--- config.mk ---
export PLATFORM = ihp-sg13g2
export DESIGN_NAME = vm_ctrl
export DESIGN_NICKNAME = d
export VERILOG_FILES = /design/src/rtl/vm_pkg.sv /design/src/rtl/vm_price_cmp.sv /design/src/rtl/vm_ctrl.sv
export SDC_FILE = /design/constraint.sdc
export NUM_CORES = 1
export LEC_CHECK = 0
export ABC_AREA = 1
export BUFFER_PORTS_ARGS = -buffer_cell sg13g2_buf_2
export CORE_ASPECT_RATIO = 1.25
export CORE_MARGIN = 20
export CORE_UTILIZATION = 50
export DETAILED_ROUTE_END_ITERATION = 12
export PLACE_DENSITY = 0.7
export SLEW_MARGIN = 10
export SYNTH_ARGS = -nofsm -noshare
export SYNTH_HDL_FRONTEND = slang
export SYNTH_SLANG_ARGS = --single-unit
--- constraint.sdc ---
create_clock -name i_clk -period 3.2 [get_ports i_clk]
set_clock_uncertainty 0.2 [all_clocks]
set_input_delay 0.16 -clock i_clk [delete_from_list [all_inputs] [get_ports i_clk]]
set_output_delay 0.16 -clock i_clk [all_outputs]
set_load 0.05 [all_outputs]
--- src/rtl/vm_pkg.sv ---
// Shared types and constants for the vending-machine controller.
// Coin values are in 5-cent units.
package vm_pkg;

    typedef enum logic [2:0] {
        ST_IDLE     = 3'd0,
        ST_COLLECT  = 3'd1,
        ST_EVAL     = 3'd2,
        ST_DISPENSE = 3'd3,
        ST_REFUND   = 3'd4
    } vm_state_e;

    localparam int NICKEL_U  = 1;
    localparam int DIME_U    = 2;
    localparam int QUARTER_U = 5;
    localparam int PRICE_DEF = 4;
    localparam int COIN_W    = 3;

    // Yields zero unless exactly one coin line is high.
    function automatic logic [COIN_W-1:0] coin_units(input logic nickel,
                                                      input logic dime,
                                                      input logic quarter);
        logic [COIN_W-1:0] u;
        u = '0;
        case ({nickel, dime, quarter})
            3'b100:  u = COIN_W'(NICKEL_U);
            3'b010:  u = COIN_W'(DIME_U);
            3'b001:  u = COIN_W'(QUARTER_U);
            default: u = '0;
        endcase
        return u;
    endfunction

endpackage

--- src/rtl/vm_price_cmp.sv ---
// Subtract-based price comparator: one borrow-extended subtraction
// gives less-than, equality and the change value together.
module vm_price_cmp #(
    parameter int W     = 4,
    parameter int PRICE = 4
) (
    input  logic [W-1:0] sum_i,
    output logic         eq_o,
    output logic         lt_o,
    output logic [W-1:0] diff_o
);

    logic [W:0] wide;

    assign wide   = {1'b0, sum_i} - {1'b0, W'(PRICE)};
    assign lt_o   = wide[W];
    assign eq_o   = (wide == '0);
    assign diff_o = wide[W-1:0];

endmodule

--- src/rtl/vm_ctrl.sv ---
// Vending-machine sequencer: collects coins, evaluates credit against the
// price, then dispenses with change or refunds on cancel/timeout.
//
//   state    | meaning
//   ---------+-----------------------------------------------------------
//   IDLE     | no credit, waiting for the first coin
//   COLLECT  | credit below price, timeout counter running
//   EVAL     | one cycle comparing the freshly updated credit to the price
//   DISPENSE | soda (and change if any) presented until ack
//   REFUND   | whole credit presented as change until ack
module vm_ctrl
    import vm_pkg::*;
#(
    parameter int PRICE       = PRICE_DEF,
    parameter int SUM_W       = 4,
    parameter int TIMEOUT_CYC = 1000,
    parameter int TO_W        = $clog2(TIMEOUT_CYC + 1)
) (
    input  logic             i_clk,
    input  logic             i_rst_n,
    input  logic             i_nickel,
    input  logic             i_dime,
    input  logic             i_quarter,
    input  logic             i_cancel,
    input  logic             i_ack,
    output logic             o_soda,
    output logic [SUM_W-1:0] o_change,
    output logic             o_change_vld,
    output logic             o_coin_rej,
    output logic             o_busy,
    output logic [SUM_W-1:0] o_sum
);

    localparam logic [TO_W-1:0] TO_RELOAD = TO_W'(TIMEOUT_CYC);

    vm_state_e        state_q;
    logic [SUM_W-1:0] sum_q;
    logic [TO_W-1:0]  cnt_q;
    logic             soda_q;
    logic [SUM_W-1:0] change_q;
    logic             change_vld_q;
    logic             coin_rej_q;
    logic             busy_q;

    logic [1:0]       coin_cnt;
    logic             coin_any;
    logic             coin_one;
    logic             coin_multi;
    logic [SUM_W-1:0] sum_plus;
    logic             to_last;

    logic             cmp_eq;
    logic             cmp_lt;
    logic [SUM_W-1:0] cmp_diff;

    assign coin_cnt   = {1'b0, i_nickel} + {1'b0, i_dime} + {1'b0, i_quarter};
    assign coin_any   = (coin_cnt != 2'd0);
    assign coin_one   = (coin_cnt == 2'd1);
    assign coin_multi = (coin_cnt >= 2'd2);
    assign sum_plus   = sum_q + SUM_W'(coin_units(i_nickel, i_dime, i_quarter));
    assign to_last    = (cnt_q <= TO_W'(1));

    vm_price_cmp #(
        .W     (SUM_W),
        .PRICE (PRICE)
    ) u_cmp (
        .sum_i  (sum_q),
        .eq_o   (cmp_eq),
        .lt_o   (cmp_lt),
        .diff_o (cmp_diff)
    );

    always_ff @(posedge i_clk or negedge i_rst_n) begin
        if (!i_rst_n) begin
            state_q      <= ST_IDLE;
            sum_q        <= '0;
            cnt_q        <= '0;
            soda_q       <= 1'b0;
            change_q     <= '0;
            change_vld_q <= 1'b0;
            coin_rej_q   <= 1'b0;
            busy_q       <= 1'b0;
        end else begin
            coin_rej_q <= 1'b0;
            case (state_q)
                ST_IDLE: begin
                    if (coin_multi) begin
                        coin_rej_q <= 1'b1;
                    end else if (coin_one) begin
                        sum_q   <= sum_plus;
                        cnt_q   <= TO_RELOAD;
                        busy_q  <= 1'b1;
                        state_q <= ST_EVAL;
                    end
                end

                ST_COLLECT: begin
                    // Cancel takes priority over any coin in the same cycle.
                    if (i_cancel) begin
                        coin_rej_q   <= coin_any;
                        change_q     <= sum_q;
                        change_vld_q <= 1'b1;
                        busy_q       <= 1'b1;
                        state_q      <= ST_REFUND;
                    end else if (coin_one) begin
                        sum_q   <= sum_plus;
                        cnt_q   <= TO_RELOAD;
                        busy_q  <= 1'b1;
                        state_q <= ST_EVAL;
                    end else begin
                        coin_rej_q <= coin_multi;
                        if (to_last) begin
                            cnt_q        <= '0;
                            change_q     <= sum_q;
                            change_vld_q <= 1'b1;
                            busy_q       <= 1'b1;
                            state_q      <= ST_REFUND;
                        end else begin
                            cnt_q <= cnt_q - TO_W'(1);
                        end
                    end
                end

                ST_EVAL: begin
                    coin_rej_q <= coin_any;
                    if (cmp_lt) begin
                        busy_q  <= 1'b0;
                        state_q <= ST_COLLECT;
                    end else begin
                        soda_q       <= 1'b1;
                        change_q     <= cmp_diff;
                        change_vld_q <= !cmp_eq;
                        state_q      <= ST_DISPENSE;
                    end
                end

                ST_DISPENSE, ST_REFUND: begin
                    coin_rej_q <= coin_any;
                    if (i_ack) begin
                        sum_q        <= '0;
                        soda_q       <= 1'b0;
                        change_q     <= '0;
                        change_vld_q <= 1'b0;
                        busy_q       <= 1'b0;
                        state_q      <= ST_IDLE;
                    end
                end

                default: begin
                    state_q <= ST_IDLE;
                end
            endcase
        end
    end

    assign o_soda       = soda_q;
    assign o_change     = change_q;
    assign o_change_vld = change_vld_q;
    assign o_coin_rej   = coin_rej_q;
    assign o_busy       = busy_q;
    assign o_sum        = sum_q;

endmodule

Yosys cells after proc, flatten, opt, wreduce, memory -nomap -nowiden:

Index checks and enable logic that the tools add are counted.

* reductions and logical operators: 17
* magnitude comparators: 2
* add/subtract/negate cells: 5
* equality and inequality tests: 17
* mux-type cells: 43

Operators by type and width (number)
* 10-bit 2-to-1 mux: 5
* 4-bit 2-to-1 mux: 8
* 4-bit one-hot mux with 3 select lines: 2
* 10-bit one-hot mux with 2 select lines: 1
* 3-bit 2-to-1 mux: 6
* 1-bit 2-to-1 mux: 14
* 3-bit one-hot mux with 4 select lines: 1
* 4-bit AND reduction: 3
* 10-bit by 1-bit <= comparator with 1-bit output, second input constant: 1
* 2-bit != test, second input constant: 5
* 10-bit by 1-bit subtractor with 10-bit output, second input constant: 1
* 3-bit by 2-bit equality test with 1-bit output, second input constant: 3
* 3-bit one-hot mux with 3 select lines: 1
* 3-bit by 1-bit equality test with 1-bit output, second input constant: 2
* 3-bit equality test, second input constant: 2
* 3-bit != test, second input constant: 2
* 1-bit one-hot mux with 3 select lines: 2
* 6-bit AND reduction: 1
* 2-bit nonzero test: 3
* 3-bit nonzero test: 2
* 5-bit logical NOT: 1
* 5-bit AND reduction: 1
* 4-bit by 3-bit subtractor with 5-bit output, second input constant: 1
* 4-bit by 3-bit adder with 4-bit output: 1
* other kinds (15): 15

* logic and storage cells: 92
* flip-flop bits (word level): 25
* output and inout bits: 12
* input bits: 7

Logic depth before layout (Yosys ltp):

Gate-level depths: netlist of the first run.

* depth after elaboration: 6
* mapped depth: 11
* gate-level depth less buffers: 11

Modules after synthesis:

From an unflattened synthesis of the first run, not the netlist that was laid out.

* cell total of the unflattened synthesis: 209
* area, all modules: 2888.4 um^2

Modules (own cells, without submodules)
* vm_ctrl: seq. area each 1224.7 um^2, area each 2790.4 um^2, times used 1, cells each 198
* vm_price_cmp: seq. area each 0.0 um^2, area each 98.0 um^2, times used 1, cells each 11

Worst setup path after synthesis of the first run:

Ideal clock, no wire load.

* path kind: reg2reg
* start point: register sum_q[2] (netlist: o_sum[2])
* end point: register change_q[3] (netlist: o_change[3])
* buffers on the path: 1
* setup slack: 1.926 ns
* required time: 2.871 ns
* setup time: 0.129 ns
* data arrival time: 0.945 ns
* period minus slack after synthesis: 1.274 ns
* cell stages (with the launch flop): 8
* cells stage by stage: dfrbpq_1 -> inv_1 -> nand2_1 -> o21ai_1 -> nor2_1 -> nand3b_1 -> buf_4 -> o21ai_1

* longest elaborated chain between the ends: 3
* elaborated cells between the ends (all ways): 5
* those cells by class: add/sub: 1; eq/ne: 1; mux: 2; reduce/logical: 1

RTL lines
* from (decl): line vm_ctrl.sv:37 `logic [SUM_W-1:0] sum_q;`
* from (signal assigned): line vm_ctrl.sv:90 `sum_q <= sum_plus;`
* from (signal assigned): line vm_ctrl.sv:106 `sum_q <= sum_plus;`
* 4-bit by 3-bit subtractor with 5-bit output *: line vm_price_cmp.sv:15 `assign wide = {1'b0, sum_i} - {1'b0, W'(PRICE)};`
* 2-bit != test (no line) / 4-bit 2-to-1 mux (equally long branches)
* 5-bit AND reduction (no line) / 4-bit one-hot mux with 3 select lines (equally long branches)
* to (signal assigned): line vm_ctrl.sv:101 `change_q <= sum_q;`
* to (signal assigned): line vm_ctrl.sv:114 `change_q <= sum_q;`
* to (signal assigned): line vm_ctrl.sv:131 `change_q <= cmp_diff;`
* to (decl): line vm_ctrl.sv:40 `logic [SUM_W-1:0] change_q;`

Mark *: on every way between the ends. The rest lies on a longest branch, timed or not. The select of a mux whose other input is x is not followed.
A chain may end at the register's enable or synchronous reset.

Worst setup path in the final report of the first run:

* start point: register state_q[0]
* end point: register change_q[1] (netlist: o_change[1])

* longest elaborated chain between the ends: 4
* elaborated cells between the ends (all ways): 12
* those cells by class: eq/ne: 8; mux: 1; reduce/logical: 3

RTL lines
* from (decl): line vm_ctrl.sv:36 `vm_state_e state_q;`
* from (signal assigned): line vm_ctrl.sv:75 `state_q <= ST_IDLE;`
* from (signal assigned): line vm_ctrl.sv:93 `state_q <= ST_EVAL;`
* from (signal assigned): line vm_ctrl.sv:104 `state_q <= ST_REFUND;`
* 3-bit by 2-bit equality test with 1-bit output / 3-bit equality test (equally long branches): line vm_ctrl.sv:85 `case (state_q)`
* 2-bit OR reduction: line vm_ctrl.sv:85
* 2-bit != test (no line) / 3-bit nonzero test (equally long branches)
* 5-bit AND reduction (no line)

Parallel ways exist; a longest one is shown, timed or not.

==> reports/metrics.sh, run 1 <==
ACTUAL_SLEW_AT_THE_WORST_MAX_SLEW_PIN_NS=0.246
SYN_AREA_UM2=2780
RSZ0062_AT_GRT='no'
SYNTHTOLAYOUTAREAGROWTH_PCT=10.4
CTS_BUFFER_DEPTH=2
HOLD_VIOL=0
HPWLAFTERDP_UM=3840
WORST_EP_ARRIVAL_TIME_NS=1.31
CTS_REPAIR_RESIZE_COUNT=0
CTS_BUFFER_COUNT=5
CHIPHEIGHT_UM=123
FANOUT_VIOLATIONS=0
DP_SLACK_NS=1.79
CRITICAL_PATH.CELL_CHAIN='inv_4 > a21oi_2 > nor2_2 > nand2_2 > o21ai_1 > nor2_1 > nand3b_1 > buf_1 > o21ai_1'
CLOCK-SINKS=25
WORST_SETUP_PATH_START_KIND='flop'
FIN_HOLD_WS_NS=0.0407
TIMING.SETUP.TNS_NS=0
DIE_WIDTH_UM=107
TAPS=0
FINAL_UTIL=0.585
TIMING.CRITICAL_PATH.SLOWEST_CELL_DELAY_NS=0.26
SYNTH.MUX.AREA_FRACTION=0
POSTCTS_SETUP_BUFS=0
POST_DRT_WL_PER_CELL_UM=20.5
HOLD_END='state_q[2]$_DFFE_PN0P_'
WORST_HOLD_PATH_TYPE='input port to flop'
P_LEAK_uW=0.153
POSTSYNTHREGISTERBITS=25
FP.DIEAREA_UM2=13200
CTS_HTREE_LEVELS=2
RELATIVE_SLEW_SLACK=0.902
DEPTH_OF_THE_MOST_CRITICAL_REG_TO_REG_PATH=9
CP-END-KIND='flop'
PLACE.PORT_BUFFERS=18
GLOBALROUTETOTALUTIL=0.0537
CRITICAL_PATH_REQUIRED_NS=3.06
VIA_DENSITY_PER_INSTANCE=5.80
CTS_TREE='built'
HOLDCRITSTARTPOINT='i_cancel'
MAXSLEWVIOLCOUNT=0
DP.CELLS=223
MOST_FREQUENTLY_USED_FLOP_MASTER_AFTER_SYNTHESIS='sg13g2_dfrbpq_1'
LAYOUT_SETUP_WS_NS=1.74
SEQ_AREA_FRAC_SYNTH=0.440
SYNTHXORXNORAREAFRAC=0.0313
POSTROUTEWIRELENGTH_UM=4750
IOS=19
SYNTH_COMPOUND_GATE_AREA_SHARE=0.139
CORE-AREA_UM2=5260
DRCVIOLATIONCOUNT=0
FINAL_NETS=238
FINAL.FILL_COUNT=286
DETAILEDROUTE.FIRSTITERATIONVIOLATIONS=60
RRSETUPSLACK_NS=1.74
MAX_CAP_VIOLATIONS=0
FIN_CELLS=232
CLKTRANSATPATHREGS_NS=0.05
STARTPOINT_TO_ENDPOINT_CLASS_OF_THE_CRITICAL_PATH='flop to flop'
PLACE.GP.CONGESTION=0.489
WORST_PATH_MAX_DELAY_CELL='sg13g2_dfrbpq_1'
SYN_AREA_PER_CELL_UM2=13.8
START_UTIL=0.529
SYNTH-WARNING-COUNT=1
POWER_DENSITY_nW_PER_UM2=424
FIRST_GLOBAL_VIAS=1348
RR_ENDPOINT='o_change[1]$_DFFE_PN0P_'
VDD_DROP_MAX_uV=8470
POST_SYNTHESIS_CELLS=201
CTS_HOLD_BUFFERS=1
AREA_FRACTION_IN_AND_OR_NAND_AND_NOR_CELLS_AFTER_SYNTHESIS=0.316
GRT_PASS1_WL_UM=7780
CLOCK_LATENCY_NS=0.19
ANTENNA_FOUND_INITIAL=0
MAPPEDNETLISTNETS=208
DRTANTENNAVIOLNETS=0
DRIVE_ABOVE_1_SHARE=0.254
DRTPASS1ITERATIONS=4
CTSROOTBUFFERMASTER='sg13g2_buf_4'
TIMING.HOLD.WORST_PATH_DEPTH=3
TIMING.FMAX_MHz=685
REPORT.FINAL.SETUP_VIOL=0
WORST_PATH_FANOUT_MAX=8
OVERALL_OVERFLOW_REMAINING_AFTER_GLOBAL_ROUTE=0
ROUTE.VIAS.TOTAL=1345
CRIT_PATH_FREQUENT_CELL='sg13g2_o21ai_1'
GRT_MAX_DEGREE=9
R2R-START='state_q[0]$_DFFE_PN0P_'
RUN_STATUS='completed'
MAIN_COMBINATIONAL_CELL_FAMILY_BY_AREA_AFTER_SYNTHESIS='simple AND/OR/NAND/NOR gates'
STD_CELL_ROWS=21
FINAL_WORST_PATH_PERIOD_SHARE=0.456
INSERTEDDIODECOUNT=0
NETLIST-CELL-TYPE-COUNT=24
PERIOD_MINUS_SLACK_NS=1.46
-- worst max path at each step --
stage / slack, ns / endpoint / from / depth (start not counted)
2_1_floorplan: 1.93 / o_change[3]$_DFFE_PN0P_ / o_sum[2]$_DFFE_PN0P_ / 7
5_1_grt: 1.58 / o_change[1]$_DFFE_PN0P_ / state_q[0]$_DFFE_PN0P_ / 9
3_5_place_dp: 1.79 / o_change[1]$_DFFE_PN0P_ / state_q[0]$_DFFE_PN0P_ / 9
3_3_place_gp: 1.81 / o_change[2]$_DFFE_PN0P_ / state_q[0]$_DFFE_PN0P_ / 9
4_1_cts: 1.74 / o_change[1]$_DFFE_PN0P_ / state_q[0]$_DFFE_PN0P_ / 9
6_report: 1.74 / o_change[1]$_DFFE_PN0P_ / state_q[0]$_DFFE_PN0P_ / 9
-- flip-flops by register name (all words and copies together), names as in the netlist --
| name | flops |
|---|---|
| cnt_q | 10 |
| o_change | 4 |
| o_sum | 4 |
| state_q | 3 |
| o_busy | 1 |
| o_change_vld | 1 |
| o_coin_rej | 1 |
| o_soda | 1 |
-- logic make-up (layout without fill, tap and decap cells) --
family / Yosys count / in the layout
and+or+nand+nor: 99 / 99
buffers and inverters: 31 / 62
DFF: 25 / 25
AOI/OAI and AO/OA: 40 / 40
xor gates and xnor gates: 6 / 6
-- critical path, delay by kind of cell, from the launching register on --
kind,cells,cell delay [ns]
AND/OR/NAND/NOR,4,0.35
AO/OA/AOI/OAI,3,0.31
buffers and inverters,2,0.21
flip-flops,1,0.26
-- stage by stage --
stage / cell area [um2] / total power (uW)
after floorplan: 2780 / 1040
after global placement: 2970 / 1160
after detailed placement: 2970 / 1180
after CTS: 3070 / 1310
after global routing: 3070 / 1390
final: 3070 / 1300
-- layout make-up --
type	count	area (um2)	area share
clock inverters	3	16.3	0.00531
clock buffers	5	72.6	0.0236
repair buffers	24	216	0.0702
inverters	30	191	0.0620
flip-flops and latches	25	1220	0.398
multi-input cells	145	1350	0.440
-- cells in the mapped netlist, drive strengths merged, types with 4 or more instances --
cell type,count,area [um2]
a21oi,12,125
a22oi,5,54.2
dfrbpq,25,1220
inv,30,191
nand2,47,381
nand2b,4,41.7
nand3,10,90.7
nor2,25,207
nor3,5,67.1
o21ai,23,209
xnor2,5,72.6
-- power by group --
group | internal, uW | switching, uW
Combinational | 174 | 381
Sequential | 564 | 56.3
Clock | 60.6 | 67.0
Total | 799 | 504
-- placed cells by master, fill, tap and decap left out, types with 5 or more instances in the layout --
cell type        count
sg13g2_nand2_2      11
sg13g2_nand2_1      36
sg13g2_nor2_2        7
sg13g2_a22oi_1       5
sg13g2_inv_1        24
sg13g2_dfrbpq_1     25
sg13g2_buf_1         5
sg13g2_xnor2_1       5
sg13g2_buf_2        18
sg13g2_nor2_1       18
sg13g2_inv_2         6
sg13g2_o21ai_1      23
sg13g2_a21oi_1       9
sg13g2_buf_4         5
sg13g2_nand3_1      10
-- metal layers --
metal / track usage / up-vias / wire length (um)
Metal5: 0 / - / 0
Metal4: 0.000357 / 0 / 154
Metal3: 0.0691 / 33 / 1630
Metal2: 0.154 / 584 / 2960
Metal1: - / 728 / -
Note: power is estimated with default switching activity, not from simulation.
==> run 2, diff against run 1 <==
clock period = 1.5 ns   (was 3.2 ns; I/O delays follow)
==> run 2 against run 1 <==
Clock power grew 110%. Largest power group unchanged. Combinational power increased by 110%. Critical path type unchanged. Clock-buffer cell count unchanged. Die area unchanged.
==> reports/metrics.sh, run 2 (synthesis gave the netlist of run 1 again) <==
FANOUT_VIOLATIONS=0  # unchanged
POST_DRT_WL_PER_CELL_UM=20.2  # was 20.5 um
INSERTEDDIODECOUNT=0  # unchanged
LARGEST_REGISTER_FF_COUNT=10  # unchanged
START_UTIL=0.529  # unchanged
SYNTHTOLAYOUTAREAGROWTH_PCT=11.4  # was 10.4%
HOLD_VIOL=0  # unchanged
DESIGN_AREA_UM2=3100  # was 3070 um2
PLACED_CELL_AREA_UM2=2980  # was 2970 um2
CLOCK-SINKS=25  # unchanged
WORST_SETUP_PATH_START_KIND='flop'  # unchanged
STARTPOINT_TO_ENDPOINT_CLASS_OF_THE_CRITICAL_PATH='flop to flop'  # unchanged
TIMING.CRITICAL_PATH.SLOWEST_CELL_DELAY_NS=0.24  # was 0.26 ns
CORE-AREA_UM2=5260  # unchanged
CRITPATHBUFINV=2  # unchanged
TIMING.SETUP.TNS_NS=0  # unchanged
POWER_DENSITY_nW_PER_UM2=898  # was 424 nW/um2
CP-END-KIND='flop'  # unchanged
VDD_DROP_MAX_uV=8880  # was 8470 uV
VIA_DENSITY_PER_INSTANCE=5.82  # was 5.80
DRCVIOLATIONCOUNT=0  # unchanged
PLACE.GP.CONGESTION=0.488  # was 0.489
CTS_BUFFER_COUNT=5  # unchanged
GRT_UTIL_METAL4=0  # was 0.000357
P_LEAK_uW=0.150  # was 0.153 uW
GRT_PASS1_WL_UM=7590  # was 7780 um
FINAL_NETS=240  # was 238
CTSROOTBUFFERMASTER='sg13g2_buf_4'  # unchanged
MAX_CAP_VIOLATIONS=0  # unchanged
FIRST_GLOBAL_VIAS=1246  # was 1348
CLOCK_LATENCY_NS=0.19  # about the same
REGISTERS.TOP_BY_FF_COUNT='cnt_q'  # unchanged
RUN_STATUS='completed'  # unchanged
WORST_PATH_MAX_DELAY_CELL='sg13g2_dfrbpq_1'  # unchanged
GLOBALROUTETOTALUTIL=0.0521  # was 0.0537
LAYOUT.CELLS.MOST_COMMON_LIST='36 x sg13g2_nand2_1, 24 x sg13g2_inv_1, 24 x sg13g2_dfrbpq_1'  # was 36 x sg13g2_nand2_1, 25 x sg13g2_dfrbpq_1, 24 x sg13g2_inv_1
WORST_PATH_FANOUT_MAX=8  # unchanged
FINAL_WORST_PATH_PERIOD_SHARE=0.922  # was 0.456
CTS_BUFFER_DEPTH=2  # unchanged
ANTENNA_FOUND_INITIAL=0  # unchanged
ROUTE.VIAS.TOTAL=1362  # was 1345
TIMING.FMAX_MHz=723  # was 685 MHz
POSTROUTEWIRELENGTH_UM=4720  # was 4750 um
GRT_MAX_DEGREE=9  # unchanged
GROUTE.LAYER.METAL2.USAGE=0.148  # was 0.154
CRITICAL_PATH.CELL_CHAIN='inv_4 > a21oi_2 > nor2_2 > nand2_2 > o21ai_1 > nor2_1 > nand3b_1 > buf_2 > o21ai_1'  # was inv_4 > a21oi_2 > nor2_2 > nand2_2 > o21ai_1 > nor2_1 > nand3b_1 > buf_1 > o21ai_1
IOS=19  # unchanged
FAMILY_WITH_THE_MOST_DELAY_ON_THE_WORST_PATH='simple AND/OR/NAND/NOR gates'  # unchanged
PLACE.PORT_BUFFERS=18  # unchanged
OVERALL_OVERFLOW_REMAINING_AFTER_GLOBAL_ROUTE=0  # unchanged
MAXSLEWVIOLCOUNT=0  # unchanged
PERIOD_MINUS_SLACK_NS=1.38  # was 1.46 ns
ACTUAL_SLEW_AT_THE_WORST_MAX_SLEW_PIN_NS=0.251  # was 0.246 ns
RELATIVE_SLEW_SLACK=0.900  # was 0.902
CRITICAL_PATH_REQUIRED_NS=1.36  # was 3.06 ns
POSTCTS_SETUP_BUFS=0  # unchanged
CTS_TREE='built'  # unchanged
CHIPHEIGHT_UM=123  # unchanged
GRT_BUSIEST_LAYER='Metal2'  # unchanged
HPWLAFTERDP_UM=3870  # was 3840 um
STD_CELL_ROWS=21  # unchanged
CRIT_PATH_FREQUENT_CELL='sg13g2_o21ai_1'  # unchanged
WORST_HOLD_PATH_TYPE='input port to flop'  # unchanged
CTS_HTREE_LEVELS=2  # unchanged
TAPS=0  # unchanged
LAYOUT_SETUP_WS_NS=0.116  # was 1.74 ns
DP_SLACK_NS=0.0754  # was 1.79 ns
FP.DIEAREA_UM2=13200  # unchanged
CLKTRANSATPATHREGS_NS=0.05  # about the same
DETAILEDROUTE.FIRSTITERATIONVIOLATIONS=98  # was 60
DRTANTENNAVIOLNETS=0  # unchanged
WORST_EP_ARRIVAL_TIME_NS=1.25  # was 1.31 ns
REPORT.FINAL.SETUP_VIOL=0  # unchanged
FINAL.FILL_COUNT=292  # was 286
GRT_USE_METAL3=0.0682  # was 0.0691
MOSTFREQUENTLAYOUTCELL='sg13g2_nand2_1'  # unchanged
DRIVE_ABOVE_1_SHARE=0.261  # was 0.254
RSZ0062_AT_GRT='no'  # unchanged
DIE_WIDTH_UM=107  # unchanged
DRTPASS1ITERATIONS=4  # unchanged
run 2: cell types whose count changed in the layout (fill, tap and decap cells not counted), sizes merged:
cell | before | now
buf | 28 | 29
dlygate4sd3 | 1 | 2
run 2: metrics by stage:
stage	cells	util	total power, uW	hold slack, ns
after CTS	234	0.589	2800	0.0187
after floorplan	201	-	2220	-0.0280
after global placement	224	0.566	2500	0.0760
final	234	0.590	2780	0.0284
after detailed placement	224	0.566	2520	0.0825
after global routing	234	0.590	2960	0.0277
run 2: final timing paths:
path | startpoint | to | slack [ns] | cells past startpoint
worst max-delay path | state_q[2]$_DFFE_PN0P_ | o_change[1]$_DFFE_PN0P_ | 0.12 | 9
worst min-delay path | i_ack | o_busy$_DFFE_PN0P_ | 0.03 | 5
worst max register to register | state_q[2]$_DFFE_PN0P_ | o_change[1]$_DFFE_PN0P_ | 0.12 | 9
worst min register to register | cnt_q[9]$_DFFE_PN0P_ | cnt_q[9]$_DFFE_PN0P_ | 0.09 | 2
max in group asynchronous | i_rst_n | o_busy$_DFFE_PN0P_ | 0.50 | 3
min in group asynchronous | i_rst_n | o_sum[0]$_DFFE_PN0P_ | 0.28 | 2
run 2: area by class of cell:
cell class,instances,area [um2],area share
multi-input cells,145,1350,0.437
clock inverters,3,16.3,0.00527
clock buffers,5,72.6,0.0234
repair buffers,26,241,0.0778
flip-flops and latches,25,1230,0.396
inverters,30,191,0.0614
run 2: per-layer routing:
layer	wire length, um	up-vias	share of wire
Metal1	-	734	-
Metal4	248	0	0.053
Metal3	1670	45	0.35
Metal5	0	-	0
Metal2	2800	583	0.59
run 2: power by group:
group	switching (uW)	internal, uW
Sequential	122	1210
Combinational	802	382
Clock	143	129
run 2: timing repair:
action                                  in CTS  in global routing
hold buffers                                 2                  0
endpoints found under the hold margin        6                  0
resized for setup                            0                  1
endpoints found under the setup margin       0                  4
run 2: tightest hold or removal path, cell delays in order:
cell and delay, ns:
sg13g2_buf_2 0.06, sg13g2_inv_1 0.04, sg13g2_nand2_2 0.10, sg13g2_nand4_1 0.07
sg13g2_nand2_1 0.05
==> run 3, diff against run 2 <==
CORE_UTILIZATION = 45   (was 50)
PLACE_DENSITY = 0.64   (was 0.7)
==> run 3 against run 2 <==
Wire length increased by 5.6%. Cell count increased by 0.85%. First-iteration DRC count decreased by 23%.
==> reports/metrics.sh, run 3 (synthesis gave the netlist of run 1 again) <==
HOLD_VIOL=0  # unchanged
METAL3_WIRELENGTH_UM=1870  # was 1670 um
ROUTEDLENGTHMETAL2_UM=2940  # was 2800 um
FINAL_NETS=242  # was 240
GRT_MAX_DEGREE=9  # unchanged
CTSROOTBUFFERMASTER='sg13g2_buf_4'  # unchanged
PLACE.PORT_BUFFERS=18  # unchanged
IOS=19  # unchanged
REPORT.FINAL.SETUP_VIOL=0  # unchanged
WORST_PATH_MAX_DELAY_CELL='sg13g2_dfrbpq_2'  # was sg13g2_dfrbpq_1
METAL4WIRELENGTH_UM=176  # was 248 um
ROUTE.VIAS.TOTAL=1389  # was 1362
DEPTH_OF_THE_MOST_CRITICAL_REG_TO_REG_PATH=9  # unchanged
POWER_uW=2830  # was 2780 uW
ANTENNA_FOUND_INITIAL=0  # unchanged
RR_ENDPOINT='o_change[2]$_DFFE_PN0P_'  # was o_change[1]$_DFFE_PN0P_
CLOCK-SINKS=25  # unchanged
VDD_DROP_MAX_uV=15700  # was 8880 uV
RELATIVE_SLEW_SLACK=0.908  # was 0.900
HOLDCRITSTARTPOINT='i_dime'  # was i_ack
CRITICAL_PATH_REQUIRED_NS=1.36  # about the same
CHIPHEIGHT_UM=128  # was 123 um
FAMILY_WITH_THE_MOST_DELAY_ON_THE_WORST_PATH='simple AND/OR/NAND/NOR gates'  # unchanged
DP_SLACK_NS=0.0247  # was 0.0754 ns
RUN_STATUS='completed'  # unchanged
CRITPATHBUFINV=2  # unchanged
LARGEST_REGISTER_FF_COUNT=10  # unchanged
POSTROUTEWIRELENGTH_UM=4990  # was 4720 um
WORST_PATH_FANOUT_MAX=8  # unchanged
MAXSLEWVIOLCOUNT=0  # unchanged
SYNTHTOLAYOUTAREAGROWTH_PCT=12.2  # was 11.4%
TIMING.SETUP.TNS_NS=0  # unchanged
MOSTFREQUENTLAYOUTCELL='sg13g2_nand2_1'  # unchanged
PERIOD_MINUS_SLACK_NS=1.40  # was 1.38 ns
P_LEAK_uW=0.185  # was 0.150 uW
GRT_PASS1_WL_UM=7890  # was 7590 um
START_UTIL=0.478  # was 0.529
WORST_SETUP_PATH_START_KIND='flop'  # unchanged
CTS_BUFFER_COUNT=5  # unchanged
LAYOUT_SETUP_WS_NS=0.100  # was 0.116 ns
R2R-START='state_q[0]$_DFFE_PN0P_'  # was state_q[2]$_DFFE_PN0P_
WORST_EP_ARRIVAL_TIME_NS=1.26  # was 1.25 ns
DIE_WIDTH_UM=110  # was 107 um
CTS_TREE='built'  # unchanged
CP-END-KIND='flop'  # unchanged
MAX_CAP_VIOLATIONS=0  # unchanged
DRTANTENNAVIOLNETS=0  # unchanged
CORE-AREA_UM2=5830  # was 5260 um2
RSZ0062_AT_GRT='no'  # unchanged
TAPS=0  # unchanged
STARTPOINT_TO_ENDPOINT_CLASS_OF_THE_CRITICAL_PATH='flop to flop'  # unchanged
FINAL_WORST_PATH_PERIOD_SHARE=0.933  # was 0.922
CLOCK_LATENCY_NS=0.19  # about the same
STD_CELL_ROWS=22  # was 21
LAYOUT.CELLS.MOST_COMMON_LIST='36 x sg13g2_nand2_1, 24 x sg13g2_inv_1, 23 x sg13g2_o21ai_1, 23 x sg13g2_dfrbpq_1'  # was 36 x sg13g2_nand2_1, 24 x sg13g2_inv_1, 24 x sg13g2_dfrbpq_1
HPWLAFTERDP_UM=4020  # was 3870 um
FANOUT_VIOLATIONS=0  # unchanged
RRSETUPSLACK_NS=0.10  # was 0.12 ns
DRCVIOLATIONCOUNT=0  # unchanged
REGISTERS.TOP_BY_FF_COUNT='cnt_q'  # unchanged
POWER_DENSITY_nW_PER_UM2=905  # was 898 nW/um2
TIMING.CRITICAL_PATH.SLOWEST_CELL_DELAY_NS=0.23  # was 0.24 ns
CTS_HTREE_LEVELS=2  # unchanged
ACTUAL_SLEW_AT_THE_WORST_MAX_SLEW_PIN_NS=0.231  # was 0.251 ns
FIRST_GLOBAL_VIAS=1354  # was 1246
GLOBALROUTETOTALUTIL=0.0507  # was 0.0521
DETAILEDROUTE.FIRSTITERATIONVIOLATIONS=75  # was 98
VIA_DENSITY_PER_INSTANCE=5.89  # was 5.82
TOP_LAYER='Metal4'  # unchanged
WORSTSETUPSTARTPOINT='state_q[0]$_DFFE_PN0P_'  # was state_q[2]$_DFFE_PN0P_
INSERTEDDIODECOUNT=0  # unchanged
TIMING.HOLD.WORST_PATH_DEPTH=5  # unchanged
CRITICAL_PATH.CELL_CHAIN='inv_4 > a21oi_2 > nor2_2 > nand2_2 > o21ai_1 > nor2_1 > nand3b_1 > buf_4 > o21ai_1'  # was inv_4 > a21oi_2 > nor2_2 > nand2_2 > o21ai_1 > nor2_1 > nand3b_1 > buf_2 > o21ai_1
WORST_HOLD_PATH_TYPE='input port to flop'  # unchanged
CRIT_PATH_FREQUENT_CELL='sg13g2_o21ai_1'  # unchanged
TIMING.FMAX_MHz=714  # was 723 MHz
DRIVE_ABOVE_1_SHARE=0.263  # was 0.261
CTS_BUFFER_DEPTH=2  # unchanged
CLKTRANSATPATHREGS_NS=0.05  # about the same
DRTPASS1ITERATIONS=4  # unchanged
OVERALL_OVERFLOW_REMAINING_AFTER_GLOBAL_ROUTE=0  # unchanged
POST_DRT_WL_PER_CELL_UM=21.1  # was 20.2 um
HOLD_END='o_sum[0]$_DFFE_PN0P_'  # was o_busy$_DFFE_PN0P_
FP.DIEAREA_UM2=14100  # was 13200 um2
PLACE.GP.CONGESTION=0.493  # was 0.488
[run 3: timing repair]
| item | CTS | global route |
|---|---|---|
| pin swaps | 0 | 1 |
| endpoints found under the hold margin | 4 | 0 |
| hold buffers | 2 | 0 |
| endpoints found under the setup margin | 1 | 5 |
| resized for setup | 1 | 3 |
| setup buffers | 0 | 1 |
[run 3: final cells by class]
type,count,area (um2)
clock inverter,3,16.3
fill,340,2710
clock buffer,5,72.6
multi-input combinational,145,1350
sequential,25,1230
timing repair buffer,28,261
inverter,30,191
[run 3: how the worst max path moves through the flow]
stage / end / cells after the start
6_report: o_change[2]$_DFFE_PN0P_ / 9
5_1_grt: o_change[2]$_DFFE_PN0P_ / 9
4_1_cts: o_change[2]$_DFFE_PN0P_ / 9
3_5_place_dp: o_change[2]$_DFFE_PN0P_ / 9
3_3_place_gp: o_change_vld$_DFFE_PN0P_ / 9
2_1_floorplan: o_change[3]$_DFFE_PN0P_ / 7
[run 3: metal layers]
| metal | vias up | GRT usage |
|---|---|---|
| Metal5 | - | 0 |
| Metal4 | 0 | 0 |
| Metal3 | 38 | 0.0677 |
| Metal2 | 616 | 0.147 |
| Metal1 | 735 | - |
[run 3: power breakdown]
| group | switching (uW) | total [uW] | internal [uW] |
|---|---|---|---|
| combinational | 821 | 1220 | 400 |
| clock | 150 | 280 | 129 |
| sequential | 118 | 1330 | 1210 |
[run 3: tightest hold or removal path: cells and delay by family]
family / cells / cell delay, ns
AOI/OAI and AO/OA: 2 / 0.11
and+or+nand+nor: 2 / 0.12
buffers and inverters: 1 / 0.08
[run 3: stage by stage]
stage,instance area [um2],cells,utilization,hold slack [ns]
3_3_place_gp,2980,225,0.512,0.0762
3_5_place_dp,2980,225,0.512,0.0852
4_1_cts,3110,235,0.533,0.00182
6_report,3120,236,0.536,0.0159
2_1_floorplan,2780,201,-,-0.0280
5_1_grt,3120,236,0.536,0.00686
